[src/rtl/multicycle_controller.sv]
// Multicycle RV32I control FSM sharing one memory port; outputs are a Moore decode of state, with fetch/branch/store strobes gated by mem_ready/Flags.
// Latency: 3-5 cycles per instruction plus one per mem_ready=0 cycle in FETCH/MEMREAD/MEMWRITE; stalls by holding state until mem_ready.
module multicycle_controller #(
    parameter int CNT_W = 32
) (
    input  logic             clk,
    input  logic             reset,
    input  logic [6:0]       opcode,
    input  logic [2:0]       funct3,
    input  logic [3:0]       Flags,
    input  logic             mem_ready,
    output logic             PCWrite,
    output logic             AdrSrc,
    output logic             MemWrite,
    output logic             IRWrite,
    output logic [1:0]       ResultSrc,
    output logic [1:0]       ALUSrcA,
    output logic [1:0]       ALUSrcB,
    output logic [1:0]       ALUOp,
    output logic [2:0]       ImmSrc,
    output logic             RegWrite,
    output logic             illegal,
    output logic [3:0]       state_out,
    output logic [CNT_W-1:0] instret
);
    typedef enum logic [3:0] {
        S_FETCH    = 4'd0,
        S_DECODE   = 4'd1,
        S_MEMADR   = 4'd2,
        S_MEMREAD  = 4'd3,
        S_MEMWB    = 4'd4,
        S_MEMWRITE = 4'd5,
        S_EXECR    = 4'd6,
        S_EXECI    = 4'd7,
        S_ALUWB    = 4'd8,
        S_JAL      = 4'd9,
        S_BRANCH   = 4'd10,
        S_JALR     = 4'd11,
        S_JALR2    = 4'd12,
        S_LUI      = 4'd13,
        S_TRAP     = 4'd15
    } state_t;

    localparam logic [6:0] OP_LOAD  = 7'b0000011;
    localparam logic [6:0] OP_STORE = 7'b0100011;
    localparam logic [6:0] OP_R     = 7'b0110011;
    localparam logic [6:0] OP_I     = 7'b0010011;
    localparam logic [6:0] OP_JAL   = 7'b1101111;
    localparam logic [6:0] OP_BR    = 7'b1100011;
    localparam logic [6:0] OP_JALR  = 7'b1100111;
    localparam logic [6:0] OP_LUI   = 7'b0110111;
    localparam logic [6:0] OP_AUIPC = 7'b0010111;

    state_t           state_q, state_d;
    logic [CNT_W-1:0] instret_q, instret_d;
    logic             pc_write, mem_write, ir_write, reg_write;
    logic             br_taken;
    logic             flag_n, flag_z, flag_c, flag_v;

    assign {flag_n, flag_z, flag_c, flag_v} = Flags;

    always_comb begin
        br_taken = 1'b0;
        case (funct3)
            3'b000:  br_taken = flag_z;
            3'b001:  br_taken = !flag_z;
            3'b100:  br_taken = flag_n ^ flag_v;
            3'b101:  br_taken = !(flag_n ^ flag_v);
            3'b110:  br_taken = !flag_c;
            3'b111:  br_taken = flag_c;
            default: br_taken = 1'b0;
        endcase
    end

    always_comb begin
        ImmSrc = 3'b000;
        case (opcode)
            OP_LOAD, OP_I, OP_JALR: ImmSrc = 3'b000;
            OP_STORE:               ImmSrc = 3'b001;
            OP_BR:                  ImmSrc = 3'b010;
            OP_JAL:                 ImmSrc = 3'b011;
            OP_LUI, OP_AUIPC:       ImmSrc = 3'b100;
            default:                ImmSrc = 3'b000;
        endcase
    end

    always_comb begin
        state_d   = state_q;
        pc_write  = 1'b0;
        mem_write = 1'b0;
        ir_write  = 1'b0;
        reg_write = 1'b0;
        AdrSrc    = 1'b0;
        ResultSrc = 2'b00;
        ALUSrcA   = 2'b00;
        ALUSrcB   = 2'b00;
        ALUOp     = 2'b00;
        illegal   = 1'b0;
        case (state_q)
            S_FETCH: begin
                ALUSrcB   = 2'b10;
                ResultSrc = 2'b10;
                ir_write  = mem_ready;
                pc_write  = mem_ready;
                if (mem_ready) state_d = S_DECODE;
            end
            S_DECODE: begin
                ALUSrcA = 2'b01;
                ALUSrcB = 2'b01;
                case (opcode)
                    OP_LOAD, OP_STORE: state_d = S_MEMADR;
                    OP_R:              state_d = S_EXECR;
                    OP_I:              state_d = S_EXECI;
                    OP_JAL:            state_d = S_JAL;
                    OP_BR:             state_d = S_BRANCH;
                    OP_JALR:           state_d = S_JALR;
                    OP_LUI:            state_d = S_LUI;
                    OP_AUIPC:          state_d = S_ALUWB;
                    default:           state_d = S_TRAP;
                endcase
            end
            S_MEMADR: begin
                ALUSrcA = 2'b10;
                ALUSrcB = 2'b01;
                state_d = (opcode == OP_LOAD) ? S_MEMREAD : S_MEMWRITE;
            end
            S_MEMREAD: begin
                AdrSrc = 1'b1;
                if (mem_ready) state_d = S_MEMWB;
            end
            S_MEMWB: begin
                ResultSrc = 2'b01;
                reg_write = 1'b1;
                state_d   = S_FETCH;
            end
            S_MEMWRITE: begin
                AdrSrc    = 1'b1;
                mem_write = 1'b1;
                if (mem_ready) state_d = S_FETCH;
            end
            S_EXECR: begin
                ALUSrcA = 2'b10;
                ALUOp   = 2'b10;
                state_d = S_ALUWB;
            end
            S_EXECI: begin
                ALUSrcA = 2'b10;
                ALUSrcB = 2'b01;
                ALUOp   = 2'b10;
                state_d = S_ALUWB;
            end
            S_ALUWB: begin
                reg_write = 1'b1;
                state_d   = S_FETCH;
            end
            S_JAL, S_JALR2: begin
                ALUSrcA  = 2'b01;
                ALUSrcB  = 2'b10;
                pc_write = 1'b1;
                state_d  = S_ALUWB;
            end
            S_BRANCH: begin
                ALUSrcA  = 2'b10;
                ALUOp    = 2'b01;
                pc_write = br_taken;
                state_d  = S_FETCH;
            end
            S_JALR: begin
                ALUSrcA = 2'b10;
                ALUSrcB = 2'b01;
                state_d = S_JALR2;
            end
            S_LUI: begin
                ALUSrcA = 2'b11;
                ALUSrcB = 2'b01;
                state_d = S_ALUWB;
            end
            default: begin
                // TRAP, and the unused encoding 14 falls into it as well
                illegal = 1'b1;
                state_d = S_TRAP;
            end
        endcase
    end

    // An instruction retires on the edge that returns to FETCH; TRAP never returns.
    always_comb begin
        instret_d = instret_q;
        if (state_d == S_FETCH && state_q != S_FETCH) instret_d = instret_q + CNT_W'(1);
    end

    always_ff @(posedge clk) begin
        if (!reset) begin
            state_q   <= S_FETCH;
            instret_q <= '0;
        end else begin
            state_q   <= state_d;
            instret_q <= instret_d;
        end
    end

    assign PCWrite   = reset & pc_write;
    assign IRWrite   = reset & ir_write;
    assign RegWrite  = reset & reg_write;
    assign MemWrite  = reset & mem_write;
    assign state_out = state_q;
    assign instret   = instret_q;
endmodule

[config.mk]
export PLATFORM = asap7
export DESIGN_NAME = multicycle_controller
export DESIGN_NICKNAME = d
export VERILOG_FILES = /design/src/rtl/multicycle_controller.sv
export SDC_FILE = /design/constraint.sdc
export NUM_CORES = 1
export LEC_CHECK = 0
export BUFFER_PORTS_ARGS = -buffer_cell BUFx3_ASAP7_75t_R
export CAP_MARGIN = 20
export CORE_ASPECT_RATIO = 1.5
export CORE_UTILIZATION = 55
export CORNER = WC
export DETAILED_ROUTE_END_ITERATION = 16
export HOLD_SLACK_MARGIN = 6.0
export PLACE_DENSITY = 0.93
export SYNTH_ARGS = -nofsm -noshare
export SYNTH_HDL_FRONTEND = slang
export SYNTH_SLANG_ARGS = --single-unit
[constraint.sdc]
# times in ps, capacitances in fF
create_clock -name clk -period 590 [get_ports clk]
set_input_delay 118 -clock clk [delete_from_list [all_inputs] [get_ports clk]]
set_output_delay 118 -clock clk [all_outputs]
set_load 5 [all_outputs]
* Yosys cells after proc, flatten, opt, wreduce, memory -nomap -nowiden
Index checks and enable logic that the tools add are counted.
** Storage, ports and cells
- Flip-flop bits (word level) :: 36
- Input bits :: 17
- Output and inout port bits :: 53
- Logic and storage cells :: 74
** Cells by class
- Add/sub/neg operators :: 1
- Equality and inequality tests :: 27
- Mux-type cells :: 18
- Bitwise logic cells :: 5
- Reductions and logical operators :: 21
** Operators with widths (count)
- $pmux W4 S8 :: 2
- $add A32 B1 Y32 const B :: 1
- $eq A4 B4 Y1 const B :: 6
- $eq A7 B6 Y1 const B :: 3
- $eq A7 B7 Y1 const B :: 3
- $eq A4 B3 Y1 const B :: 4
- $reduce_or A5 Y1 :: 3
- $eq A7 B5 Y1 const B :: 2
- $reduce_or A14 Y1 :: 1
- $eq A3 B3 Y1 const B :: 4
- $mux W4 :: 3
- $pmux W2 S2 :: 3
- $pmux W3 S4 :: 1
- $reduce_or A2 Y1 :: 6
- $reduce_or A3 Y1 :: 3
- $eq A4 B2 Y1 const B :: 2
- $logic_not A4 Y1 :: 2
- $eq A7 B2 Y1 const B :: 1
- $pmux W1 S6 :: 1
- $pmux W2 S3 :: 1
- $mux W1 :: 5
- $and A1 B1 Y1 :: 4
- $eq A4 B1 Y1 const B :: 1
- $reduce_bool A4 Y1 :: 1
- other kinds (7) :: 9

* Logic depth before layout (Yosys ltp)
- Word-level depth :: 6
- Depth in mapped cells :: 11
- Mapped depth without buffers :: 7

* Worst setup path before layout
No wires, ideal clock.
- Kind :: input to register
- From :: input opcode[2]
- To :: register instret_q[4] (netlist: instret[4])
- Library setup time :: 28.1 ps
- Arrival :: 531.9 ps
- Data required time :: 561.9 ps
- Setup slack :: 29.9 ps
- Stages on the path :: 10
- Buffers on the path :: 3
- Cell sequence :: BUFx6f -> AND3x1 -> AND3x1 -> BUFx3 -> OR3x1 -> AND3x1 -> BUFx3 -> AND5x1 -> XNOR2x2 -> AND2x2
** Between the ends
- Longest elaborated chain between the ends :: 6
- Elaborated cells on any way between the ends :: 15
- Classes of those cells :: eq/ne (9); mux (3); reduce/logical (3)
** Ends and longest elaborated chain
- start: declaration :: RTL line 8 : input logic [6:0] opcode,
- $eq A7 B2 Y1 or $eq A7 B6 Y1 (tied branches) :: RTL line 110, 125
- $reduce_or A2 Y1 :: RTL line 110 : case (opcode)
- $pmux W4 S8 :: RTL line 110
- $pmux W4 S8 * :: RTL line 99 : case (state_q)
- $logic_not A4 Y1 * :: RTL line 189 : if (state_d == S_FETCH && state_q != S_FETCH) instret_d = instret_q + CNT_W'(1);
- $logic_and A1 B1 Y1 * :: RTL line 189
- end signal: assignment :: RTL line 198 : instret_q <= instret_d;
- end: declaration :: RTL line 55 : logic [CNT_W-1:0] instret_q, instret_d;
Mark *: on every way between the ends. The rest lies on a longest branch, timed or not.
A chain may end at the register's enable or synchronous reset.

* Worst setup path after layout
- From :: register state_q[3] (netlist: state_out[3])
- To :: output ALUSrcB[0]
** Between the ends
- Longest elaborated chain between the ends :: 3
- Elaborated cells on any way between the ends :: 11
- Classes of those cells :: eq/ne (7); mux (1); reduce/logical (3)
** Ends and longest elaborated chain
- start: declaration :: RTL line 54 : state_t state_q, state_d;
- start signal: assignment :: RTL line 197 : state_q <= state_d;
- $eq A4 B1 Y1, or another cell as far along :: RTL line 99
- $reduce_or A5 Y1 (no line) or $reduce_or A3 Y1 (tied branches)
- $pmux W2 S2 * :: RTL line 99
- end: declaration :: RTL line 18 : output logic [1:0] ALUSrcB,
Marked as above.

==> metrics.md <==
| Metric | Value |
|---|---|
| Internal power | 0.127 mW |
| Total Negative Setup Slacks | 0 ps |
| Critical path endpoint | ALUSrcB[0] |
| Via count | 3,056 |
| Leak | between 600 and 700 nW |
| CP startpoint kind | register |
| Layout Cells excl Fill | around 470 |
| Fillers | around 330 |
| CP startpoint | state_out[3]$_SDFF_PN0_ |
| Gr ovfl total | 0 |
| Synth cell types | 35 |
| Max rail drop VDD | 1.53 mV |
| Final setup viols | 0 |
| Switching Share | 0.405 |
| Commonest non-fill, non-tap cell in the layout | BUFx3 |
| IO Count | 70 |
| # nets final | 412 |
| RSZ-0062 raised after global routing | no |
| # rows | 36 |
| Longest Clk Path Bufs | 2 |
| Final Hold Viols | 0 |
| Worst Max-Slew Pin Slew | approximately 140 ps |
| Worst reg-to-reg path cell count | 7 |
| IO buf count | slightly below 70 |
| Maximum number of pins on one net before global-route repair | 38 |
| Crit path top cell by count | XNOR2x2 |
| Pins Over Slew Limit | 0 |
| Req. time, crit path | between 400 and 500 ps |
| DRT Wirelength | 766 um |
| Num Clock Sinks | 36 |
| Post-route cell area | 45.8 um2 |
| Netlist area before placement | 37.2 um2 |
| Die Footprint | 105 um2 |
| CORE AREA | between 60 and 70 um2 |
| Status | finished, final reports clean |
| Critical-path cell list | BUFx2 > XNOR2x2 > XNOR2x2 > AO21x1 > BUFx3 |
| H-tree depth | 2 |
| Total CTS buffers | 5 |
| Ant diodes | 0 |
| 1st-iter DRT viols | 48 |
| HP Class | input pin to register |
| Chip Width | approximately 8.7 um |
| Flop and latch count out of synthesis | 36 |
| Sequential power share | 0.300 |
| First-pass GRT wire length | ~1300 um |
| Crit path DAT | between 400 and 500 ps |
| Crit end category | primary output |
| Vias in the first global route | 3,024 |
| Hold slack | slightly above 100 ps |
| GPL Wtd Cong | approximately 0.54 |
| Max Cap Violations | 0 |
| WL per Instance | between 1.5 and 2 um |
| Final min period | 570 ps |
| Final ANT Viol Nets | 0 |
| Clock skew | 9.60 ps |
| Final Power | ~0.21 mW |
| Clock power frac | 0.184 |
| Reg clk slew, reported paths | between 50 and 60 ps |
| Placed cells | around 450 |
| Skew-Pair Late Insertion Delay | about 79 ps |
| Initial DRT Pass Iterations | 3 |
| Worst-path maximum fanout | 9 |
| Area growth from synthesis to layout | 23.1% |
| RR Startpoint | instret[4]$_SDFFE_PN0P_ |
| Gate count of the mapped netlist | about 320 |
| Sequential share of the synthesized area | 0.282 |
| CTS root buffer | BUFx2 |
| Synthesis Warnings | 1 |
| Setup CP Type | register to primary output |
| Critical path's top delay family | flip-flops |
| Die height | approximately 12 um |
| Max frequency | around 1800 MHz |
| R2R Setup Slk | 24 ps |
| Share of cells above drive strength 1 | 0.422 |
| Hpwl dp | between 500 and 600 um |
| Crit path largest cell delay | around 130 ps |
| Combinational Power Share | 0.517 |
| Area of placed instances | 44.4 um2 |
| Bufs and invs on worst path | 2 |
| Initial core utilization | 0.576 |
| Vias/cell | roughly 6.5 |
| Hold_buf cts | 0 |
| GRT Resource Usage Total | 0.0906 |
| Worst-path cell with the longest stage delay | DFFHQNx2 |
| Syn_nets | 340 |
| DRC | 0 |
| Synth area leaders | DFFHQNx1 28%, AND3x1 8.0%, XNOR2x2 6.5% |
| Power Density | 4680 nW/um2 |
| CTS tree | built |
| Synth area leader | DFFHQNx1 |
| Cell count along the critical path | 5 |
| RR Endpoint | instret[14]$_SDFFE_PN0P_ |
| Commonest cells after routing, fill and taps aside | 70 x BUFx3, 44 x INVx1, 34 x AND3x1, 33 x DFFHQNx1, 22 x OR3x1 |
| Area share of the largest cell type after synthesis | 0.282 |
| Sw Pwr | slightly below 0.09 mW |
| Final worst path period share | 0.966 |
| Syn_area_per_cell | ~0.12 um2 |
| Worst slew margin | 0.577 |
==> worst min path at each step <==
stage / startpoint / end / slack [ps] / depth (start not counted)
2_1_floorplan: instret[29]$_SDFFE_PN0P_ / instret[29]$_SDFFE_PN0P_ / 102 / 2
3_3_place_gp: instret[24]$_SDFFE_PN0P_ / instret[24]$_SDFFE_PN0P_ / 105 / 2
3_5_place_dp: instret[24]$_SDFFE_PN0P_ / instret[24]$_SDFFE_PN0P_ / 106 / 2
4_1_cts: reset / instret[1]$_SDFFE_PN0P_ / 101 / 2
5_1_grt: reset / instret[16]$_SDFFE_PN0P_ / 100 / 2
6_report: reset / instret[16]$_SDFFE_PN0P_ / 102 / 2
==> metal layers <==
metal  vias to the layer above  track usage  wire length [um]
M3                         185        0.208               421
M4                          38       0.0348                73
M6                           0            0                 0
M2                        1576        0.161               239
M1                        1257            -                 -
M7                           -            0                 0
M5                           0       0.0325                31
==> power by group through the flow <==
stage / Combinational [mW] / Clock (mW) / Sequential [mW]
floorplan: 0.0886 / 0 / 0.0660
global placement: 0.104 / 0 / 0.0687
detailed placement: 0.105 / 0 / 0.0687
CTS: 0.108 / 0.0395 / 0.0653
finish: 0.111 / 0.0394 / 0.0642
global route: 0.115 / 0.0413 / 0.0644
==> flip-flops by register name, indices dropped and copies added, names as in the netlist <==
| name | cells |
|---|---|
| state_out | 4 |
| instret | 32 |
==> cells in the mapped netlist <==
library cell,number
OA21x2,12
AND5x1,4
OR3x1,22
OA211x2,4
OR2x2,6
AND4x1,5
INVx2,3
OR4x2,3
BUFx3,5
XNOR2x1,1
XOR2x2,2
AOI21x1,9
OR5x2,1
NAND2x2,1
BUFx2,13
BUFx6f,1
AOI22x1,1
OAI21x1,9
XNOR2x2,15
BUFx4f,1
AND3x1,34
NOR3x1,4
MAJx2,1
OR5x1,5
OR4x1,15
AND2x2,21
INVx1,44
AO221x1,1
NAND2x1,9
NAND3x1,1
NOR2x1,11
DFFHQNx1,36
AO32x1,5
AND2x4,2
AO21x1,16
==> final cells by class <==
class | count | area (um2) | area share
Timing Repair Buffer | 85 | 7.22 | 0.158
Multi-Input combinational cell | 220 | 22.9 | 0.501
Inverter | 47 | 2.10 | 0.0459
Tap cell | 72 | 2.10 | 0.0459
Clock buffer | 8 | 0.889 | 0.0194
Sequential cell | 36 | 10.5 | 0.230
==> kinds of logic (layout without fill, tap and decap cells) <==
family,count (synthesis),in the layout,share of synthesized area
flops,36,36,0.282
fa+ha+maj,1,1,0.00353
buf+inv,67,140,0.101
xor+xnor,18,18,0.0781
simple gates,144,144,0.372
compound gates,57,57,0.163
==> what timing repair did <==
item | in CTS | in global routing
setup endpoints to repair | 2 | 2
resized for setup | 3 | 0
setup buffers | 1 | 5
hold endpoints to repair | 0 | 0
cloned | 0 | 0
==> metrics by stage <==
step | worst slack [ps] | utilization
after global placement | 25.7 | 0.687
final | 20.3 | 0.709
after floorplan | 29.9 | -
after detailed placement | 19.4 | 0.687
after CTS | 7.44 | 0.703
after global routing | 6.49 | 0.709
Note: power is estimated with default switching activity, not from simulation.
